==> src/rtl/vga_text_render.sv <==
// vga_text_render -- 80x30 text-mode pixel renderer (8x16 cells, 640x480 visible)
// that sits directly behind the VGA timing generator. A five-stage pipeline fetches
// the character code from a tile RAM, then the glyph row from a font ROM, and selects
// one pixel. rgb, hsync and vsync all leave five clock edges after the timer inputs,
// so colour and sync stay aligned at the pins.
// Optional feature: define VGA_CURSOR_BLINK_EN to invert the pixels of the cursor cell
// while frame_cnt[5] is set (64-frame blink period).
module vga_text_render #(
    parameter int unsigned H_ACTIVE_START = 144,
    parameter logic [7:0]  BG_COLOR       = 8'h00,
    parameter int unsigned COLS           = 80
) (
    input  logic        clk,
    input  logic        clear,
    input  logic [9:0]  hcount_in,
    input  logic [9:0]  vcount_in,
    input  logic        bright_in,
    input  logic        hsync_in,
    input  logic        vsync_in,
    output logic [11:0] tile_addr,
    input  logic [15:0] tile_data,
    output logic [11:0] glyph_addr,
    input  logic [7:0]  glyph_data,
    input  logic [6:0]  cursor_col,
    input  logic [4:0]  cursor_row,
    output logic [7:0]  rgb,
    output logic        hsync,
    output logic        vsync,
    output logic [7:0]  frame_cnt
);

    // Visible-region x; wraps outside the visible window, which only produces
    // don't-care addresses while bright is low.
    logic [9:0] w_x;
    assign w_x = hcount_in - 10'(H_ACTIVE_START);

    // S1: position, sidebands
    logic [9:0] r_s1_x;
    logic [8:0] r_s1_y;
    logic       r_s1_bright;
    logic       r_s1_hs;
    logic       r_s1_vs;

    // S2: waiting on tile RAM
    logic [2:0] r_s2_xlo;
    logic [3:0] r_s2_ylo;
    logic       r_s2_bright;
    logic       r_s2_hs;
    logic       r_s2_vs;

    // S3: glyph address issued, foreground captured
    logic [11:0] r_glyph_addr;
    logic [7:0]  r_s3_fg;
    logic [2:0]  r_s3_xlo;
    logic        r_s3_bright;
    logic        r_s3_hs;
    logic        r_s3_vs;

    // S4: waiting on font ROM
    logic [7:0] r_s4_fg;
    logic [2:0] r_s4_xlo;
    logic       r_s4_bright;
    logic       r_s4_hs;
    logic       r_s4_vs;

    // S5: outputs
    logic [7:0] r_rgb;
    logic       r_s5_hs;
    logic       r_s5_vs;
    logic [7:0] r_frame_cnt;

    logic       w_pix;
    logic [7:0] w_color;
    logic [7:0] w_rgb_next;

`ifdef VGA_CURSOR_BLINK_EN
    logic r_s1_cur;
    logic r_s2_cur;
    logic r_s3_cur;
    logic r_s4_cur;

    // vcount never exceeds 479, so its top bit carries no information.
    logic w_unused;
    assign w_unused = vcount_in[9];
`else
    // Without the cursor feature the cursor inputs are intentionally left unconnected.
    logic w_unused;
    assign w_unused = ^{vcount_in[9], cursor_col, cursor_row};
`endif

    // Cell address: row * COLS + col, at most 29*80 + 79 = 2399 in the visible area.
    assign tile_addr  = 12'(r_s1_y[8:4]) * 12'(COLS) + 12'(r_s1_x[9:3]);
    assign glyph_addr = r_glyph_addr;
    assign rgb        = r_rgb;
    assign hsync      = r_s5_hs;
    assign vsync      = r_s5_vs;
    assign frame_cnt  = r_frame_cnt;

    // S1: capture timer position and sidebands; syncs reset to their inactive level (1).
    always_ff @(posedge clk or negedge clear) begin
        if (!clear) begin
            r_s1_x      <= '0;
            r_s1_y      <= '0;
            r_s1_bright <= 1'b0;
            r_s1_hs     <= 1'b1;
            r_s1_vs     <= 1'b1;
        end else begin
            // NOTE: non-blocking assignments so each stage samples the previous stage's pre-edge value.
            r_s1_x      <= w_x;
            r_s1_y      <= vcount_in[8:0];
            r_s1_bright <= bright_in;
            r_s1_hs     <= hsync_in;
            r_s1_vs     <= vsync_in;
        end
    end

    // S2: carry the in-cell pixel coordinates while the tile RAM reads.
    always_ff @(posedge clk or negedge clear) begin
        if (!clear) begin
            r_s2_xlo    <= '0;
            r_s2_ylo    <= '0;
            r_s2_bright <= 1'b0;
            r_s2_hs     <= 1'b1;
            r_s2_vs     <= 1'b1;
        end else begin
            r_s2_xlo    <= r_s1_x[2:0];
            r_s2_ylo    <= r_s1_y[3:0];
            r_s2_bright <= r_s1_bright;
            r_s2_hs     <= r_s1_hs;
            r_s2_vs     <= r_s1_vs;
        end
    end

    // S3: form the font ROM address from the character code and glyph row.
    always_ff @(posedge clk or negedge clear) begin
        if (!clear) begin
            r_glyph_addr <= '0;
            r_s3_fg      <= '0;
            r_s3_xlo     <= '0;
            r_s3_bright  <= 1'b0;
            r_s3_hs      <= 1'b1;
            r_s3_vs      <= 1'b1;
        end else begin
            r_glyph_addr <= {tile_data[7:0], r_s2_ylo};
            r_s3_fg      <= tile_data[15:8];
            r_s3_xlo     <= r_s2_xlo;
            r_s3_bright  <= r_s2_bright;
            r_s3_hs      <= r_s2_hs;
            r_s3_vs      <= r_s2_vs;
        end
    end

    // S4: carry colour and pixel column while the font ROM reads.
    always_ff @(posedge clk or negedge clear) begin
        if (!clear) begin
            r_s4_fg     <= '0;
            r_s4_xlo    <= '0;
            r_s4_bright <= 1'b0;
            r_s4_hs     <= 1'b1;
            r_s4_vs     <= 1'b1;
        end else begin
            r_s4_fg     <= r_s3_fg;
            r_s4_xlo    <= r_s3_xlo;
            r_s4_bright <= r_s3_bright;
            r_s4_hs     <= r_s3_hs;
            r_s4_vs     <= r_s3_vs;
        end
    end

`ifdef VGA_CURSOR_BLINK_EN
    // Cursor flag: raised in S1 for pixels inside the cursor cell, then pipelined with the data.
    always_ff @(posedge clk or negedge clear) begin
        if (!clear) begin
            r_s1_cur <= 1'b0;
            r_s2_cur <= 1'b0;
            r_s3_cur <= 1'b0;
            r_s4_cur <= 1'b0;
        end else begin
            r_s1_cur <= (w_x[9:3] == cursor_col) && (vcount_in[8:4] == cursor_row);
            r_s2_cur <= r_s1_cur;
            r_s3_cur <= r_s2_cur;
            r_s4_cur <= r_s3_cur;
        end
    end
`endif

    // S5 pixel select: glyph bit 7 is the leftmost pixel; blanked outside the visible area.
    always_comb begin
        // NOTE: every signal gets a default before any branch, so no latch can be inferred.
        w_pix      = glyph_data[3'd7 - r_s4_xlo];
        w_color    = w_pix ? r_s4_fg : BG_COLOR;
        w_rgb_next = 8'h00;
        if (r_s4_bright) begin
            w_rgb_next = w_color;
`ifdef VGA_CURSOR_BLINK_EN
            if (r_s4_cur && r_frame_cnt[5]) begin
                w_rgb_next = ~w_color;
            end
`endif
        end
    end

    // S5: register colour and the matching syncs so they reach the pins together.
    always_ff @(posedge clk or negedge clear) begin
        if (!clear) begin
            r_rgb   <= 8'h00;
            r_s5_hs <= 1'b1;
            r_s5_vs <= 1'b1;
        end else begin
            r_rgb   <= w_rgb_next;
            r_s5_hs <= r_s4_hs;
            r_s5_vs <= r_s4_vs;
        end
    end

    // Frame counter: counts falling edges of the timer's vsync, wrapping at 8 bits.
    always_ff @(posedge clk or negedge clear) begin
        if (!clear) begin
            r_frame_cnt <= 8'h00;
        end else if (r_s1_vs && !vsync_in) begin
            r_frame_cnt <= r_frame_cnt + 8'd1;
        end
    end

endmodule

==> config.mk <==
export PLATFORM = asap7
export DESIGN_NAME = vga_text_render
export DESIGN_NICKNAME = d
export VERILOG_FILES = /design/src/rtl/vga_text_render.sv
export SDC_FILE = /design/constraint.sdc
export NUM_CORES = 1
export LEC_CHECK = 0
export BUFFER_PORTS_ARGS = -buffer_cell BUFx4_ASAP7_75t_R
export CAP_MARGIN = 20
export CORE_MARGIN = 1.5
export CORE_UTILIZATION = 53
export CORNER = BC
export CTS_CLUSTER_DIAMETER = 30
export DETAILED_ROUTE_END_ITERATION = 10
export GPL_TIMING_DRIVEN = 0
export PLACE_DENSITY = 0.91
export SLEW_MARGIN = 40
export SYNTH_ARGS = -nofsm -noshare
export SYNTH_HDL_FRONTEND = slang
export SYNTH_SLANG_ARGS = --single-unit
==> constraint.sdc <==
# times in ps, capacitances in fF
create_clock -name clk -period 340 [get_ports clk]
set_input_delay 68 -clock clk [delete_from_list [all_inputs] [get_ports clk]]
set_output_delay 68 -clock clk [all_outputs]
set_load 1 [all_outputs]
==> asap7_excerpts/config.mk <==
# Excerpt of asap7/config.mk
# A value set with ?= is a default, which the design's own settings replace.
export DONT_USE_CELLS          = *x1p*_ASAP7* *xp*_ASAP7*
export DONT_USE_CELLS          += SDF* ICG*
export IO_PLACER_H             ?= M4
export IO_PLACER_V             ?= M5
export MIN_ROUTING_LAYER       ?= M2
export MIN_CLK_ROUTING_LAYER   ?= M4
export MAX_ROUTING_LAYER       ?= M7
==> asap7_excerpts/tech.lef <==
# Excerpt of asap7/lef/asap7_tech_1x_201209.lef
LAYER M1
  TYPE ROUTING ;
  DIRECTION VERTICAL ;
  PITCH 0.036 ;
  WIDTH 0.018 ;
END M1
LAYER M2
  TYPE ROUTING ;
  DIRECTION HORIZONTAL ;
  WIDTH 0.018 ;
  PITCH 0.045 0.036 ;
END M2
LAYER M3
  TYPE ROUTING ;
  DIRECTION VERTICAL ;
  PITCH 0.036 ;
  WIDTH 0.018 ;
END M3
LAYER M4
  TYPE ROUTING ;
  DIRECTION HORIZONTAL ;
  PITCH 0.048 ;
  WIDTH 0.024 ;
END M4
LAYER M5
  TYPE ROUTING ;
  DIRECTION VERTICAL ;
  PITCH 0.048 ;
  WIDTH 0.024 ;
END M5
LAYER M6
  TYPE ROUTING ;
  DIRECTION HORIZONTAL ;
  PITCH 0.064 ;
  WIDTH 0.032 ;
END M6
LAYER M7
  TYPE ROUTING ;
  DIRECTION VERTICAL ;
  PITCH 0.064 ;
  WIDTH 0.032 ;
  TYPE ROUTING ;
  DIRECTION VERTICAL ;
END M7
# Excerpt of asap7/lef/asap7sc7p5t_28_R_1x_220121a.lef
SITE asap7sc7p5t
  CLASS CORE ;
  SIZE 0.054 BY 0.270 ;
END asap7sc7p5t
==> asap7_excerpts/setRC.tcl <==
# Excerpt of asap7/setRC.tcl
# Resistance in kohm and capacitance in fF, per um of wire. Final timing uses extracted values instead.
set_layer_rc -layer M2 -resistance 4.62311E-02 -capacitance 1.84542E-01
set_layer_rc -layer M3 -resistance 3.63251E-02 -capacitance 1.53955E-01
set_layer_rc -layer M4 -resistance 2.03083E-02 -capacitance 1.89434E-01
set_layer_rc -layer M5 -resistance 1.93005E-02 -capacitance 1.71593E-01
set_layer_rc -layer M6 -resistance 1.18619E-02 -capacitance 1.76146E-01
set_layer_rc -layer M7 -resistance 1.25311E-02 -capacitance 1.47030E-01
set_wire_rc -signal -resistance 3.23151E-02 -capacitance 1.73323E-01
set_wire_rc -clock -resistance 5.13971E-02 -capacitance 1.44549E-01
==> asap7_excerpts/cells.lib <==
/* Parts of the Liberty data used for synthesis and timing (excerpt, values as in the source). It
   holds, for a selection of cell families, the type with the most total area after synthesis of the
   first run. Some cells of the worst setup path after layout of the first run are included. Some of
   that path's arcs have their delay table, with only the index points near the path's slews and
   loads. Of an arc's conditions, only those that set its delay on the path are kept. Further tables
   are examples, with their first few index points only. All files have the units and conditions of
   the first. Other cells, attributes and tables are omitted. */
/* asap7/lib/NLDM/asap7sc7p5t_INVBUF_RVT_FF_nldm_220122.lib.gz */
library (asap7sc7p5t_INVBUF_RVT_FF_nldm_211120) {
  delay_model : table_lookup;
  capacitive_load_unit (1,ff);
  leakage_power_unit : "1pW";
  time_unit : "1ps";
  voltage_unit : "1V";
  input_threshold_pct_fall : 50;
  input_threshold_pct_rise : 50;
  nom_temperature : 0;
  nom_voltage : 0.77;
  output_threshold_pct_fall : 50;
  output_threshold_pct_rise : 50;
  slew_lower_threshold_pct_fall : 10;
  slew_lower_threshold_pct_rise : 10;
  slew_upper_threshold_pct_fall : 90;
  slew_upper_threshold_pct_rise : 90;
  operating_conditions (PVT_0P77V_0C) {
    process : 1;
    temperature : 0;
    voltage : 0.77;
  }
  lu_table_template (delay_template_7x7_x1) {
    variable_1 : input_net_transition;
    variable_2 : total_output_net_capacitance;
  }
  cell (BUFx6f_ASAP7_75t_R) {
    area : 0.1458;
    pin (Y) {
      direction : output;
      function : "A";
      timing () {
        related_pin : "A";
        timing_sense : positive_unate;
        timing_type : combinational;
        cell_rise (delay_template_7x7_x1) {
          index_1 ("5, 10, 20");
          index_2 ("2.88, 5.76");
          values ( \
            "11.1796, 12.8783", \
            "12.7552, 14.4453", \
            "15.2904, 17.0001" \
          );
        }
      }
    }
    pin (A) {
      direction : input;
      capacitance : 1.33316;
      rise_capacitance : 1.33316;
      fall_capacitance : 1.32962;
    }
  }
  cell (INVx1_ASAP7_75t_R) {
    area : 0.04374;
    leakage_power () {
      value : 32.6162;
    }
    pin (Y) {
      direction : output;
      function : "!A";
    }
    pin (A) {
      direction : input;
      capacitance : 0.683716;
      rise_capacitance : 0.683678;
      fall_capacitance : 0.683716;
    }
  }
}
/* asap7/lib/NLDM/asap7sc7p5t_OA_RVT_FF_nldm_211120.lib.gz */
library (asap7sc7p5t_OA_RVT_FF_nldm_211120) {
  cell (OA211x2_ASAP7_75t_R) {
    area : 0.11664;
    leakage_power () {
      value : 109.87;
    }
    pin (Y) {
      direction : output;
      function : "(A1 * B * C) + (A2 * B * C)";
    }
    pin (A1) {
      direction : input;
      capacitance : 0.541166;
      rise_capacitance : 0.536639;
      fall_capacitance : 0.541166;
    }
    pin (A2) {
      direction : input;
      capacitance : 0.570419;
      rise_capacitance : 0.570067;
      fall_capacitance : 0.570419;
    }
    pin (B) {
      direction : input;
      capacitance : 0.437017;
      rise_capacitance : 0.437017;
      fall_capacitance : 0.430291;
    }
    pin (C) {
      direction : input;
      capacitance : 0.447261;
      rise_capacitance : 0.447261;
      fall_capacitance : 0.439142;
    }
  }
}
/* asap7/lib/NLDM/asap7sc7p5t_SIMPLE_RVT_FF_nldm_211120.lib.gz */
library (asap7sc7p5t_SIMPLE_RVT_FF_nldm_250407) {
  lu_table_template (delay_template_7x7) {
    variable_1 : input_net_transition;
    variable_2 : total_output_net_capacitance;
  }
  cell (FAx1_ASAP7_75t_R) {
    area : 0.20412;
    pin (CON) {
      direction : output;
      function : "(!A * !B) + (!A * !CI) + (!B * !CI)";
    }
    pin (SN) {
      direction : output;
      function : "(A * B * !CI) + (A * !B * CI) + (!A * B * CI) + (!A * !B * !CI)";
      timing () {
        related_pin : "A";
        timing_sense : positive_unate;
        timing_type : combinational;
        when : "(!B * CI)";
        cell_rise (delay_template_7x7) {
          index_1 ("5, 10, 20, 40");
          index_2 ("0.72, 1.44, 2.88, 5.76");
          values ( \
            "25.6584, 34.4309, 51.8447, 86.5255", \
            "26.6939, 35.513, 52.9564, 87.6601", \
            "28.3413, 37.3437, 54.9294, 89.6909", \
            "31.2036, 40.4841, 58.4875, 93.563" \
          );
        }
      }
    }
    pin (A) {
      direction : input;
      capacitance : 2.04328;
      rise_capacitance : 2.04328;
      fall_capacitance : 2.0414;
    }
    pin (B) {
      direction : input;
      capacitance : 2.24198;
      rise_capacitance : 2.23871;
      fall_capacitance : 2.24198;
    }
    pin (CI) {
      direction : input;
      capacitance : 1.65129;
      rise_capacitance : 1.64904;
      fall_capacitance : 1.65129;
    }
  }
  cell (OR4x1_ASAP7_75t_R) {
    area : 0.10206;
    pin (Y) {
      direction : output;
      function : "(A) + (B) + (C) + (D)";
      timing () {
        related_pin : "C";
        timing_sense : positive_unate;
        timing_type : combinational;
        cell_fall (delay_template_7x7) {
          index_1 ("10, 20, 40");
          index_2 ("0.72, 1.44, 2.88");
          values ( \
            "25.9044, 28.7735, 33.4832", \
            "27.6714, 30.5369, 35.2469", \
            "30.6466, 33.6204, 38.3894" \
          );
        }
      }
    }
    pin (A) {
      direction : input;
      capacitance : 0.65693;
      rise_capacitance : 0.65693;
      fall_capacitance : 0.65538;
    }
    pin (B) {
      direction : input;
      capacitance : 0.613645;
      rise_capacitance : 0.602144;
      fall_capacitance : 0.613645;
    }
    pin (C) {
      direction : input;
      capacitance : 0.612334;
      rise_capacitance : 0.599666;
      fall_capacitance : 0.612334;
    }
    pin (D) {
      direction : input;
      capacitance : 0.630443;
      rise_capacitance : 0.61667;
      fall_capacitance : 0.630443;
    }
  }
  cell (XNOR2x2_ASAP7_75t_R) {
    area : 0.16038;
    cell_leakage_power : 154.365;
    leakage_power () {
      value : 154.365;
    }
    pin (Y) {
      direction : output;
      function : "(A * B) + (!A * !B)";
    }
    pin (A) {
      direction : input;
      capacitance : 1.08224;
      rise_capacitance : 1.07583;
      fall_capacitance : 1.08224;
    }
    pin (B) {
      direction : input;
      capacitance : 1.01434;
      rise_capacitance : 1.01434;
      fall_capacitance : 0.918217;
    }
  }
}
/* asap7/lib/NLDM/asap7sc7p5t_SEQ_RVT_FF_nldm_220123.lib */
library (asap7sc7p5t_SEQ_RVT_FF_nldm_220123) {
  lu_table_template (delay_template_7x7) {
    variable_1 : input_net_transition;
    variable_2 : total_output_net_capacitance;
  }
  power_lut_template (passive_power_template_7x1) {
    variable_1 : input_transition_time;
  }
  cell (DFFASRHQNx1_ASAP7_75t_R) {
    area : 0.37908;
    leakage_power () {
      value : 190.671;
    }
    pin (QN) {
      direction : output;
      function : "IQN";
      timing () {
        related_pin : "CLK";
        timing_sense : non_unate;
        timing_type : rising_edge;
        cell_rise (delay_template_7x7) {
          index_1 ("20, 40, 80");
          index_2 ("1.44, 2.88, 5.76");
          values ( \
            "44.7092, 50.5411, 60.2201", \
            "48.6359, 54.4694, 64.1477", \
            "53.786, 59.6159, 69.2883" \
          );
        }
      }
    }
    pin (CLK) {
      direction : input;
      capacitance : 0.503152;
      rise_capacitance : 0.503152;
      fall_capacitance : 0.502958;
      internal_power () {
        when : "(!D * !RESETN * !SETN * !QN)";
        rise_power (passive_power_template_7x1) {
          index_1 ("5, 10, 20");
          values ( \
            "0.3345, 0.32966, 0.324972" \
          );
        }
      }
    }
    pin (D) {
      direction : input;
      capacitance : 0.623429;
      rise_capacitance : 0.623429;
      fall_capacitance : 0.620511;
    }
    pin (RESETN) {
      direction : input;
      capacitance : 0.802909;
      rise_capacitance : 0.802909;
      fall_capacitance : 0.800303;
    }
    pin (SETN) {
      direction : input;
      capacitance : 1.16446;
      rise_capacitance : 1.16211;
      fall_capacitance : 1.16446;
    }
    ff (IQN,IQNN) {
      clear : "!SETN";
      clocked_on : "CLK";
      next_state : "!D";
      preset : "!RESETN";
    }
  }
}
# The excerpt's cells in the synthesized netlist of the first run

Instances and area:

| cell type        | count | area of all instances (µm²) |
|---|---|---|
| DFFASRHQNx1      | 90    | 34.117 |
| INVx1            | 88    | 3.849 |
| XNOR2x2          | 13    | 2.085 |
| OA211x2          | 10    | 1.166 |
| FAx1             | 4     | 0.816 |
| OR4x1            | 1     | 0.102 |
| other types (16) | 45    | 4.709 |
| total            | 251   | 46.846 |

# Cell delays on the worst setup path of the routed design of the first run

With extracted wires. A load is pins plus wire; the timer also models wire resistance, so a delay can differ from the table's value at that load.

Kind: reg-to-output
Clock arrival at the launching flip-flop: 46.7 ps

Arcs:

| cell type   | timing arc | edge in and out | wire delay to the input (ps) | input slew (ps) | load (fF) | arc delay (ps) |
|---|---|---|---|---|---|---|
| DFFASRHQNx1 | CLK -> QN  | rise -> rise    | 0.0                          | 29.2            | 2.05      | 48.9 |
| NOR2x1      | A -> Y     | rise -> fall    | 0.1                          | 22.5            | 2.08      | 15.2 |
| FAx1        | A -> CON   | fall -> rise    | 0.1                          | 17.6            | 2.58      | 27.0 |
| OR2x2       | B -> Y     | rise -> rise    | 0.2                          | 45.4            | 2.08      | 23.4 |
| FAx1        | A -> SN    | rise -> rise    | 0.1                          | 10.7            | 1.54      | 36.7 |
| INVx1       | A -> Y     | rise -> fall    | 0.1                          | 38.3            | 0.80      | 9.6 |
| OR4x1       | C -> Y     | fall -> fall    | 0.1                          | 12.0            | 1.17      | 28.0 |
| XNOR2x2     | A -> Y     | fall -> rise    | 0.1                          | 13.5            | 1.35      | 22.4 |
| BUFx6f      | A -> Y     | rise -> rise    | 0.0                          | 8.5             | 1.15      | 11.3 |

Arrival: 270.2 ps
Data required time: 272.0 ps
Setup slack: 1.8 ps

==> results.md, run 1 <==
- The run finished with clean final reports.
- The layout net count is 513.
- The clock arrives with 4.76 ps of skew.
- The final routed wire length divided by cell count is 1.36 microns.
- The total vias in the final route is 2552.
- The post-synthesis sequential element count is 90.
- During I/O placement, the number of pins put on the boundary was 103.
- The critical path endpoint category is a primary output.
- For this block, the initial DRC count from the detailed router was 88.
- TritonCTS built the clock tree.
- The share of the synthesized area in the top cell type is 0.728.
- The required time at the endpoint of the critical path is 272 ps.
- The area enclosed by the die boundary is 154 sq um.
- The share of the Yosys chip area taken by registers is 0.728.
- The total negative slack is 0 ps.
- For this run, the top clock speed supported by timing is 2.96 GHz.
- For this design the ratio of total power to cell area is 12300 nW/um^2.
- The wire-length estimate of the detail-placed layout is 564 microns.
- The filler cells instantiated in the layout total 375.
- Subtracting the final worst setup slack from the clock period gives 338 ps.
- The overall die width is 12.4 microns.
- Synthesis produced a netlist whose cell count is 251.
- Hold is met by 21.1 ps.
- The area occupied by multi-input gates is 8.54 sq um.
- The total DRC errors in the routed layout is 0.
- In the global route stage, overall resource usage came out at 0.0574.
- The unique cell type count in the Yosys netlist is 22.
- The number of buffers inserted by port buffering is 89.
- In this run the deepest clock path goes through 2 buffers.
- The final hold violation count came to 0.
- 0 antenna diodes ended up in the layout.
- Headroom to the max-slew limit came out at 0.705.
- The clock sink total is 90.
- Max-cap violations in this run came to 0.
- In the final layout, flip-flops and latches occupy 34.1 sq um.
- For this run the aggregate overflow at the end of global routing stands at 0.
- The first TritonRoute pass finished after 3 iterations.
- The cts-stage hold buffer count is 0.
- Timing analysis after detailed placement gives a worst setup slack of 11.8 ps.
- The root cell of the clock tree is BUFx2_ASAP7_75t_R.
- A synthesized cell averages 0.187 sq um.
- The chip height is 12.4 microns.
- Summed over all cells, the static leakage comes to 27.8 nW.
- Using the TritonRoute via totals, the vias-per-cell ratio works out to 4.91.
- Setup repair after global routing could not meet its margin everywhere.
- For this run, the number of Yosys warnings is 1.
- The worst hold path belongs to the class input port to register.
- The post-detailed-route count of antenna-violating nets is 0.
- In the post-route analysis, the smallest setup slack over all paths is 1.77 ps.
- The post-synthesis cell type with the largest combined area is DFFASRHQNx1_ASAP7_75t_R.
- The site row count is 34.
- The area growth from synthesis to layout is 36.9%.
- The number of max-slew violations in the final report was 0.
- The final layout contains routed wiring with a total length of 706 microns.
- After synthesis, the cell types taking the most area are DFFASRHQNx1_ASAP7_75t_R, INVx1_ASAP7_75t_R, XNOR2x2_ASAP7_75t_R, OA211x2_ASAP7_75t_R, FAx1_ASAP7_75t_R.
- In this run the number of H-tree levels came out at 3.
- The layout cell share with drive strength beyond 1 is 0.350.
- The first-pass GRT wire length is 1.13 mm.
- The worst-margin pin slew is 94.4 ps.
- Along the worst path, the maximum fanout reaches 3.
- For the worst setup path, the data arrival time is 270 ps.
- At the end of routability-driven placement, the weighted congestion stood at 0.530.
- The post-synth design cell area is 46.8 sq um.
- The clock reaches the later pin of the worst-skew pair after 47 ps.
- The ratio of final minimum period to clock period is 0.995.
- After clock tree synthesis, the clock-pin slew on the worst setup and hold paths is 30 ps.
- In this run the standard cell core region covers 85.8 sq um.
- The worst ir drop on vdd is 3.02 mV.
- Setup violations remaining at the end of the flow were counted as 0.
- The critical path start-end classification is register to primary output.
- The initial utilization of the core area, before any placement, comes to 0.546.
- Buffers inserted during clock tree synthesis total 9.
- The maximum number of pins on one net before global-route repair is 91.
- The startpoint type of the worst setup path is a register.
- The via count of the first global-routing pass was 2677.
## final cells by class
cell class / instances / area share
Sequential cell: 90 / 0.532
Clock buffer: 11 / 0.0166
Timing Repair Buffer: 97 / 0.157
Buffer: 4 / 0.00455
Inverter: 88 / 0.0600
Tap cell: 68 / 0.0309
Clock inverter: 4 / 0.00477
Multi-Input combinational cell: 68 / 0.133
Tie cell: 90 / 0.0614
## per-layer routing
metal / global-route usage / wire [microns] / share of wire
M7: 0 / 0 / 0
M6: 0 / 0 / 0
M5: 0.0283 / 45 / 0.064
M4: 0.0492 / 119 / 0.17
M3: 0.119 / 348 / 0.49
M2: 0.0883 / 192 / 0.27
## cell usage in the layout (no fill, tap or decap), types with 3 or more instances in the layout
cell type	Yosys	routed
OR2x2_ASAP7_75t_R	4	4
DFFASRHQNx1_ASAP7_75t_R	90	90
OR3x1_ASAP7_75t_R	3	3
NAND2x1_ASAP7_75t_R	3	3
OA211x2_ASAP7_75t_R	10	10
BUFx4_ASAP7_75t_R	0	88
BUFx3_ASAP7_75t_R	0	7
TIEHIx1_ASAP7_75t_R	1	90
INVx1_ASAP7_75t_R	88	88
AND2x2_ASAP7_75t_R	8	8
OAI21x1_ASAP7_75t_R	7	7
INVx3_ASAP7_75t_R	0	3
OR3x2_ASAP7_75t_R	3	3
FAx1_ASAP7_75t_R	4	4
XNOR2x2_ASAP7_75t_R	13	13
BUFx2_ASAP7_75t_R	4	13
## where the power goes
part / switching, mW / internal (mW) / total, mW
Clock: 0.126 / 0.0755 / 0.201
Combinational: 0.0783 / 0.124 / 0.202
Sequential: 0.0239 / 0.361 / 0.385
## registers in the layout (all words and copies together), names as in the netlist, 3 cells and up
register	count
r_s2_ylo	4
r_s2_xlo	3
r_s1_y	9
frame_cnt	8
r_s3_fg	8
rgb	8
r_s4_fg	8
r_s4_xlo	3
glyph_addr	12
r_s3_xlo	3
r_s1_x	10
## cell families after synthesis
kind of cell	share of synthesized area
DFF	0.728
adders and majority gates	0.0202
buffers and inverters	0.0884
and+or+nand+nor	0.0486
other	0.000934
xor gates and xnor gates	0.0588
AOI/OAI and AO/OA	0.0548
## path summary, 6_finish.rpt
check	to	slack [ps]	cells past startpoint	from
worst max-delay path	tile_addr[10]	2	8	r_s1_y[4]$_DFF_PN0_
worst min register to register	r_s3_hs$_DFF_PN1_	28	1	r_s2_hs$_DFF_PN1_
max in group asynchronous	r_s2_hs$_DFF_PN1_	222	2	clear
worst min-delay path	glyph_addr[4]$_DFF_PN0_	21	1	tile_data[0]
worst max register to register	frame_cnt[7]$_DFFE_PN0P_	156	4	frame_cnt[0]$_DFFE_PN0P_
min in group asynchronous	r_s1_x[2]$_DFF_PN0_	30	1	clear
## Yosys cell counts
cell type,number
AO211x2_ASAP7_75t_R,1
XOR2x2_ASAP7_75t_R,2
OR5x1_ASAP7_75t_R,1
DFFASRHQNx1_ASAP7_75t_R,90
AO21x1_ASAP7_75t_R,2
NAND2x1_ASAP7_75t_R,3
OR2x2_ASAP7_75t_R,4
INVx1_ASAP7_75t_R,88
BUFx2_ASAP7_75t_R,4
NOR2x1_ASAP7_75t_R,2
AOI211x1_ASAP7_75t_R,1
AND2x2_ASAP7_75t_R,8
OAI21x1_ASAP7_75t_R,7
OR3x2_ASAP7_75t_R,3
XNOR2x2_ASAP7_75t_R,13
XNOR2x1_ASAP7_75t_R,2
TIEHIx1_ASAP7_75t_R,1
OA211x2_ASAP7_75t_R,10
FAx1_ASAP7_75t_R,4
OR3x1_ASAP7_75t_R,3
OR4x1_ASAP7_75t_R,1
MAJx2_ASAP7_75t_R,1
## worst max-delay path: stages (launching register included)
cell and delay (ps):
DFFASRHQNx1_ASAP7_75t_R 49, NOR2x1_ASAP7_75t_R 15, FAx1_ASAP7_75t_R 27, OR2x2_ASAP7_75t_R 23, FAx1_ASAP7_75t_R 37, INVx1_ASAP7_75t_R 10
OR4x1_ASAP7_75t_R 28, XNOR2x2_ASAP7_75t_R 22, BUFx6f_ASAP7_75t_R 11
## through the flow
stage               std cells  area (sq um)   util  total power, mW
finish                    520          64.2  0.748            0.788
global route              520          64.2  0.748            0.815
CTS                       516          63.5  0.741            0.789
detailed placement        497          61.8  0.721            0.592
global placement          497          61.8  0.721            0.588
floorplan                 340          50.7      -            0.496
## timing repair
| action | CTS | global route |
|---|---|---|
| resized for setup | 0 | 2 |
| setup endpoints to repair | 4 | 1 |
| pin swaps | 1 | 6 |
| setup buffers | 4 | 3 |
Note: power is estimated with default switching activity, not from simulation.
==> run 2: changes to the inputs <==
--- a/config.mk
+++ b/config.mk
@@ -8,12 +8,12 @@
 export BUFFER_PORTS_ARGS = -buffer_cell BUFx4_ASAP7_75t_R
 export CAP_MARGIN = 20
 export CORE_MARGIN = 1.5
-export CORE_UTILIZATION = 53
+export CORE_UTILIZATION = 57
 export CORNER = BC
 export CTS_CLUSTER_DIAMETER = 30
 export DETAILED_ROUTE_END_ITERATION = 10
 export GPL_TIMING_DRIVEN = 0
-export PLACE_DENSITY = 0.91
+export PLACE_DENSITY = 0.95
 export SLEW_MARGIN = 40
 export SYNTH_ARGS = -nofsm -noshare
 export SYNTH_HDL_FRONTEND = slang
==> constraint.sdc (replaced) <==
# times in ps, capacitances in fF
create_clock -name clk -period 425 [get_ports clk]
set_input_delay 85 -clock clk [delete_from_list [all_inputs] [get_ports clk]]
set_output_delay 85 -clock clk [all_outputs]
set_load 1 [all_outputs]
==> run 2 against run 1 <==
Utilization increased by 4.6 points. Non-clock buffer count decreased by 8. Final area decreased by 0.59%. Setup slack improved by 25 ps. Largest cell class unchanged. Largest power group unchanged.
==> results.md, run 2 (synthesized netlist as in run 1, its figures left out) <==
- The run finished with clean final reports.
- The number of max-slew violations in the final report is 0.
- The critical path start-end classification is register to primary output.
- 0 antenna diodes ended up in the layout.
- The total vias in the final route is 2531.
- In the global route stage, M2 resource usage came out at 0.104.
- Setup repair after global routing left no endpoint under its margin.
- Summing all placed instances gives a cell area of 61.7 sq um.
- The region available for standard cell placement spans 80.4 sq um.
- The CTS H-tree depth is 3.
- After clock tree synthesis, the clock-pin slew on the worst setup and hold paths is 31 ps.
- The number of fillers in the final layout is 334.
- Setup violations remaining at the end of the flow were counted as 0.
- Once detailed placement completed, the half-perimeter wirelength came to 586 microns.
- The deepest clock path buffer count is 2.
- The post-layout utilization of the core is 0.794.
- In this run the critical register-to-register path is launched from frame_cnt[0]$_DFFE_PN0P_.
- The final layout contains routed wiring with a total length of 708 microns.
- The gate family responsible for the most delay along the worst path is adder cells.
- The signal arrival time at the worst endpoint is 313 ps.
- The first global-routing pass estimated 1.20 mm of wire.
- Among all stages on the critical path, the largest delay is contributed by FAx1_ASAP7_75t_R.
- The chip height is 12.1 microns.
- The via count of the first global-routing pass is 2599.
- In this run the worst path has a maximum fanout of 5.
- After global routing the overflow that remains totals 0.
- Along the worst hold path, the cell count comes to 1.
- Gates resized during post-CTS repair numbered 0.
- The layout net count is 505.
- The end of the worst register-to-register path is frame_cnt[7]$_DFFE_PN0P_.
- The tool flagged a number of max-cap violations equal to 0.
- Buffers inserted during clock tree synthesis total 9.
- After clock tree synthesis, the flow added hold-fix buffers numbering 0.
- The TritonCTS clock tree is built.
- For the worst setup path, the data required time is 340 ps.
- The source of the worst hold timing path is r_s4_vs$_DFF_PN1_.
- The die covers 146 sq um.
- After detailed routing, the number of remaining DRC violations is 0.
- The maximum cell stage delay along the critical path is 61 ps.
- The DRC violation total after the first TritonRoute iteration is 75.
- The effective utilization at floorplan is 0.583.
- The power density over the cells is 10400 nW/um^2.
- The critical path endpoint category is a primary output.
- The area of all placed cells without fillers is 63.8 sq um.
- The sequential cells in the finished layout cover a total of 34.1 sq um.
- The worst hold path terminates at vsync$_DFF_PN1_.
- The post-route minimum period is 398 ps.
- The layer with the highest usage is M3.
- The library cells used most frequently in the layout, excluding fill and tap cells, are DFFASRHQNx1_ASAP7_75t_R, TIEHIx1_ASAP7_75t_R, BUFx4_ASAP7_75t_R.
- The number of cell instances on the worst register-to-register path is 4.
- The register-to-register setup slack is 240 ps.
- The via density per instance is 4.95.
- Clock tree synthesis found a total of 90 sinks.
- The worst ir drop on vdd is 2.97 mV.
- The total setup buffers inserted after CTS is 0.
- Headroom to the max-slew limit came out at 0.436.
- Of the cells placed in the final design, the portion with a size suffix greater than 1 is 0.339.
- The global-route M4 utilization is 0.0435.
- The site row count is 33.
- For this design the static power due to leakage is 27.5 nW.
- The register with the most flip-flops in the layout has 12 of them.
- The worst setup path is launched from a register.
- The number of buffer and inverter stages on the critical path is 2.
- Walking the worst path, the cells encountered are NOR2x1, FAx1, OR2x2, FAx1, INVx1, OR4x1, XNOR2x2, BUFx4.
- The clock latency of the later-clocked register in the worst-skew pair is 48 ps.
- For the final database, setup skew stands at 4.64 ps.
- The multi-input combinational cells in the finished layout cover a total of 8.54 sq um.
- The worst-margin pin slew is 180 ps.
- The first detailed-routing pass ran for 3 iterations.
- Dividing the detail-routed wire length by the instance count gives 1.39 microns.
- The synthesis-to-layout area growth is 36.1%.
- The path type of the worst min-delay path is register to register.
- The root cell of the clock tree is BUFx2_ASAP7_75t_R.
- In the global route stage, overall resource usage came out at 0.0636.
- The worst slack at placement is 80.9 ps.
- The total negative slack is 0 ps.
- The post-detailed-route count of antenna-violating nets is 0.
- The overall die width is 12.1 microns.
- The maximum number of pins on one net before global-route repair is 91.
- The I/O pin count is 103.
- For this run, the top clock speed supported by timing is 2.51 GHz.
- The ratio of final minimum period to clock period is 0.936.
- Among the stages of the critical path, the cell type that occurs most often is FAx1_ASAP7_75t_R.
- Setup slack on the critical path of the routed design comes to 27.2 ps.
- The routability-driven placement congestion ratio is 0.542.
- The M3 layer usage reported by global route is 0.132.
- The number of buffers inserted by port buffering is 89.
- The final hold violation count is 0.
- The completed layout was analyzed and its total power is 0.665 mW.
## run 2: cell types whose count changed in the layout (fill, tap and decap cells not counted)
cell                      change
CKINVDCx5p33_ASAP7_75t_R      +1
INVx5_ASAP7_75t_R             +1
BUFx12_ASAP7_75t_R            +2
BUFx16f_ASAP7_75t_R           -1
BUFx6f_ASAP7_75t_R            -1
BUFx4_ASAP7_75t_R             +1
INVx4_ASAP7_75t_R             -1
INVx3_ASAP7_75t_R             -2
BUFx3_ASAP7_75t_R             -7
## run 2: layout make-up
class	count	share of cell area
clock buffers	13	0.0240
clock inverters	3	0.00777
flip-flops and latches	90	0.535
inverters	88	0.0604
tie cells	90	0.0617
plain buffers	4	0.00457
well taps	66	0.0302
repair buffers	89	0.142
multi-input cells	68	0.134
## run 2: metrics by stage
stage	instances	hold slack, ps
2_1_floorplan	340	30.8
3_3_place_gp	495	30.9
3_5_place_dp	495	31.2
4_1_cts	511	28.4
5_1_grt	511	28.0
6_report	511	27.1
## run 2: where the power goes
part / switching, mW / leakage, nW / total [mW] / internal, mW
logic: 0.0614 / 15.4 / 0.156 / 0.0949
clock network: 0.107 / 1.45 / 0.199 / 0.0929
registers: 0.0200 / 10.6 / 0.309 / 0.289
total: 0.188 / 27.5 / 0.665 / 0.477
## run 2: metal layers
layer | vias up | wire length (microns)
M1 | 984 | -
M6 | 0 | 0
M4 | 55 | 102
M7 | - | 0
M2 | 1323 | 194
M5 | 2 | 52
M3 | 167 | 358
## run 2: worst max-delay path by stage
stage / from / to / slack [ps] / cells after the start
3_5_place_dp: r_s1_y[6]$_DFF_PN0_ / tile_addr[10] / 81 / 8
4_1_cts: r_s1_y[6]$_DFF_PN0_ / tile_addr[10] / 25 / 8
6_report: r_s1_y[6]$_DFF_PN0_ / tile_addr[10] / 27 / 8
2_1_floorplan: r_s1_y[6]$_DFF_PN0_ / tile_addr[10] / 107 / 7
5_1_grt: r_s1_y[6]$_DFF_PN0_ / tile_addr[10] / 8 / 8
3_3_place_gp: r_s1_y[6]$_DFF_PN0_ / tile_addr[10] / 83 / 8
==> run 3: changes to the inputs <==
==> config.mk (replaced) <==
export PLATFORM = asap7
export DESIGN_NAME = vga_text_render
export DESIGN_NICKNAME = d
export VERILOG_FILES = /design/src/rtl/vga_text_render.sv
export SDC_FILE = /design/constraint.sdc
export NUM_CORES = 1
export LEC_CHECK = 0
export CAP_MARGIN = 20
export CORE_MARGIN = 0.5
export CORE_UTILIZATION = 65
export CORNER = BC
export CTS_CLUSTER_DIAMETER = 30
export DETAILED_ROUTE_END_ITERATION = 10
export DONT_BUFFER_PORTS = 1
export GPL_TIMING_DRIVEN = 0
export PLACE_DENSITY = 0.94
export REMOVE_ABC_BUFFERS = 1
export SLEW_MARGIN = 40
export SYNTH_ARGS = -nofsm -noshare
export SYNTH_HDL_FRONTEND = slang
export SYNTH_SLANG_ARGS = --single-unit
==> run 3 against run 2 <==
Critical path depth decreased by 1. Sequential cell count unchanged. Die area decreased by 38%. Setup slack improved by 14 ps. Hold slack got worse by 13 ps. Utilization decreased by 3.1 points. Critical path type unchanged. Fmax increased by 3.6%. Largest cell class unchanged. Register-to-register slack improved by 3 ps. Routed wire length decreased by 22%. Cell count decreased by 19%.
==> results.md, run 3 (synthesized netlist as in run 1, its figures left out) <==
- The tool flagged a number of max-cap violations equal to 0.
- Once layout is done, the placed cells without fillers occupy 53.8 sq um.
- Of all nets on the critical path, the largest fanout is 5.
- Clock tree synthesis selected as its root buffer the cell BUFx2_ASAP7_75t_R.
- The total core area is 70.5 sq um.
- The worst relative slew slack is 0.743.
- The final hold violation count is 0.
- The M3 routed wirelength is 290 microns.
- The register-to-register setup slack is 243 ps.
- The worst slack on hold paths is 13.8 ps.
- The length of routed wiring on M2 is 135 microns.
- VDD sags by at most 2.41 mV.
- Setup violations remaining at the end of the flow were counted as 0.
- The post-route minimum period is 384 ps.
- The number of diodes is 0.
- Clock-pin slew was measured on the worst setup and hold paths at 32 ps.
- The cts-stage hold buffer count is 0.
- The clock arrives with 4.65 ps of skew.
- The launch point of the critical path is r_s1_y[6]$_DFF_PN0_.
- Setup repair after global routing left no endpoint under its margin.
- The via count of the first global-routing pass came to 2204.
- The leftover overflow at the end of global routing is 0.
- Buffers added to address setup during post-CTS repair amount to 0.
- The startpoint type of the worst setup path is a register.
- The total negative slack is 0 ps.
- Counting stages on the worst path, the most repeated cell is FAx1_ASAP7_75t_R.
- The count of nets left with antenna violations once routing finished came out at 0.
- For this run, the post-layout net count is 412.
- Relative to the synthesized area, the layout overhead comes to 14.8%.
- By startpoint and endpoint, the worst setup path is classified as register to primary output.
- The routability-driven placement congestion ratio is 0.545.
- The end of the worst register-to-register path is frame_cnt[7]$_DFFE_PN0P_.
- The ratio of final minimum period to clock period is 0.904.
- The top cell types in the final layout, fill and taps aside, are DFFASRHQNx1_ASAP7_75t_R, TIEHIx1_ASAP7_75t_R, INVx1_ASAP7_75t_R.
- After detailed placement, the total cell area comes to 52.3 sq um.
- The maximum cell stage delay along the critical path is 63 ps.
- In this run the vertical extent of the chip is 9.49 microns.
- The total vias in the final route is 2146.
- TritonCTS built the clock tree.
- For the worst flop-to-flop path, the logic depth is 4.
- Once routing completed, OpenROAD measured the worst setup slack at 40.9 ps.
- The maximum number of pins on one net before global-route repair is 91.
- The area occupied by registers is 34.1 sq um.
- The end point of the critical path is tile_addr[10].
- The total length of routed wires is 550 microns.
- The run finished with clean final reports.
- The CTS H-tree depth is 3.
- The die covers 90.0 sq um.
- In the global route stage, overall resource usage came out at 0.0844.
- The startpoint identified for the worst register-to-register timing path is frame_cnt[0]$_DFFE_PN0P_.
- Buffers placed on the I/O ports in this run total 0.
- The routed length on M4 is 78 microns.
- The multi-input combinational cells in the finished layout cover a total of 8.54 sq um.
- The standard cell with the maximum stage delay on the critical path is FAx1_ASAP7_75t_R.
- Measured along the x axis, the die boundary spans 9.49 microns.
- The layout cell share with drive strength beyond 1 is 0.165.
- The analysis attributes to cell leakage a power of 19.8 nW.
- The I/O pin count is 103.
- The number of max-slew violations in the final report is 0.
- The number of flip-flops under the largest register name is 12.
- The worst slack at placement is 95.0 ps.
- Data on the critical path is required at its endpoint by 340 ps.
- The iteration count of the initial detailed-routing pass is 4.
- The critical path endpoint category is a primary output.
- The highest achievable clock rate is 2.60 GHz.
- After detailed routing, the average wire length per cell comes to 1.33 microns.
- The number of gates resized after CTS was 0.
- The effective utilization at floorplan is 0.664.
- In this run, the number of DRC markers left after iteration 0 of detailed routing was 66.
- The number of standard cells in the layout, taps in and fillers out is 414.
- The via density per instance is 5.18.
- The clock sink total is 90.
- The later pin in the worst-skew pair is clocked with a latency of 50 ps.
- The first-pass GRT wire length is 917 microns.
- The detailed-placement wirelength estimate is 431 microns.
- For the pin with the worst max-slew slack, the measured transition is 82.3 ps.
- The clock passes through at most 2 buffers.
- The path type of the worst min-delay path is input port to async pin.
- Data arrives at the worst endpoint at 299 ps.
- The power density over the cells is 10200 nW/um^2.
- Walking the worst path, the cells encountered are NOR2x1, FAx1, OR2x2, FAx1, INVx1, OR4x1, XNOR2x2.
- The number of placed instances, taps included, is 398.
- The number of fillers in the final layout is 305.
- The number of clock buffers added by TritonCTS is 9.
- Row generation in the floorplan step produced 31 rows.
- For this run, design rule violations remaining after detail routing come to 0.
run 3: changes by cell type in the layout (fill, tap and decap cells not counted), sizes merged:
cell  change
BUF      -97
INV       +4
run 3: layout make-up:
| type | count | share of cell area |
|---|---|---|
| Clock buffer | 9 | 0.0122 |
| Clock inverter | 7 | 0.0157 |
| Inverter | 88 | 0.0716 |
| Multi-Input combinational cell | 68 | 0.159 |
| Sequential cell | 90 | 0.635 |
| Tap cell | 62 | 0.0336 |
| Tie cell | 90 | 0.0732 |
run 3: layer usage:
layer | vias to the layer above | GRT usage | share of wire
M6 | 0 | 0 | 0
M1 | 799 | - | -
M3 | 154 | 0.175 | 0.53
M2 | 1138 | 0.134 | 0.25
M5 | 0 | 0.0532 | 0.084
M4 | 55 | 0.0562 | 0.14
M7 | - | 0 | 0
run 3: metrics by stage:
step | total power [mW] | utilization
CTS | 0.553 | 0.762
detailed placement | 0.404 | 0.741
global route | 0.568 | 0.762
global placement | 0.401 | 0.741
finish | 0.550 | 0.762
floorplan | 0.396 | -
run 3: worst min path at each step:
| stage | start | to | cells past startpoint |
|---|---|---|---|
| 3_5_place_dp | r_s4_hs$_DFF_PN1_ | hsync$_DFF_PN1_ | 1 |
| 6_report | clear | rgb[2]$_DFF_PN0_ | 0 |
| 5_1_grt | clear | rgb[2]$_DFF_PN0_ | 0 |
| 2_1_floorplan | r_s2_ylo[0]$_DFF_PN0_ | glyph_addr[0]$_DFF_PN0_ | 1 |
| 3_3_place_gp | r_s1_x[0]$_DFF_PN0_ | r_s2_xlo[0]$_DFF_PN0_ | 1 |
| 4_1_cts | clear | rgb[4]$_DFF_PN0_ | 0 |
run 3: power by group:
part | internal (mW) | total [mW] | leakage (nW) | switching [mW]
registers | 0.289 | 0.308 | 10.6 | 0.0193
logic | 0.0430 | 0.0874 | 8.34 | 0.0445
clock network | 0.0408 | 0.154 | 0.877 | 0.114
run 3: critical path, delay by kind of cell, from the launching register on:
kind | cells | cell delay, ps
simple gates | 3 | 69
xor+xnor | 1 | 22
buf+inv | 1 | 11
fa+ha+maj | 2 | 90
flops | 1 | 58
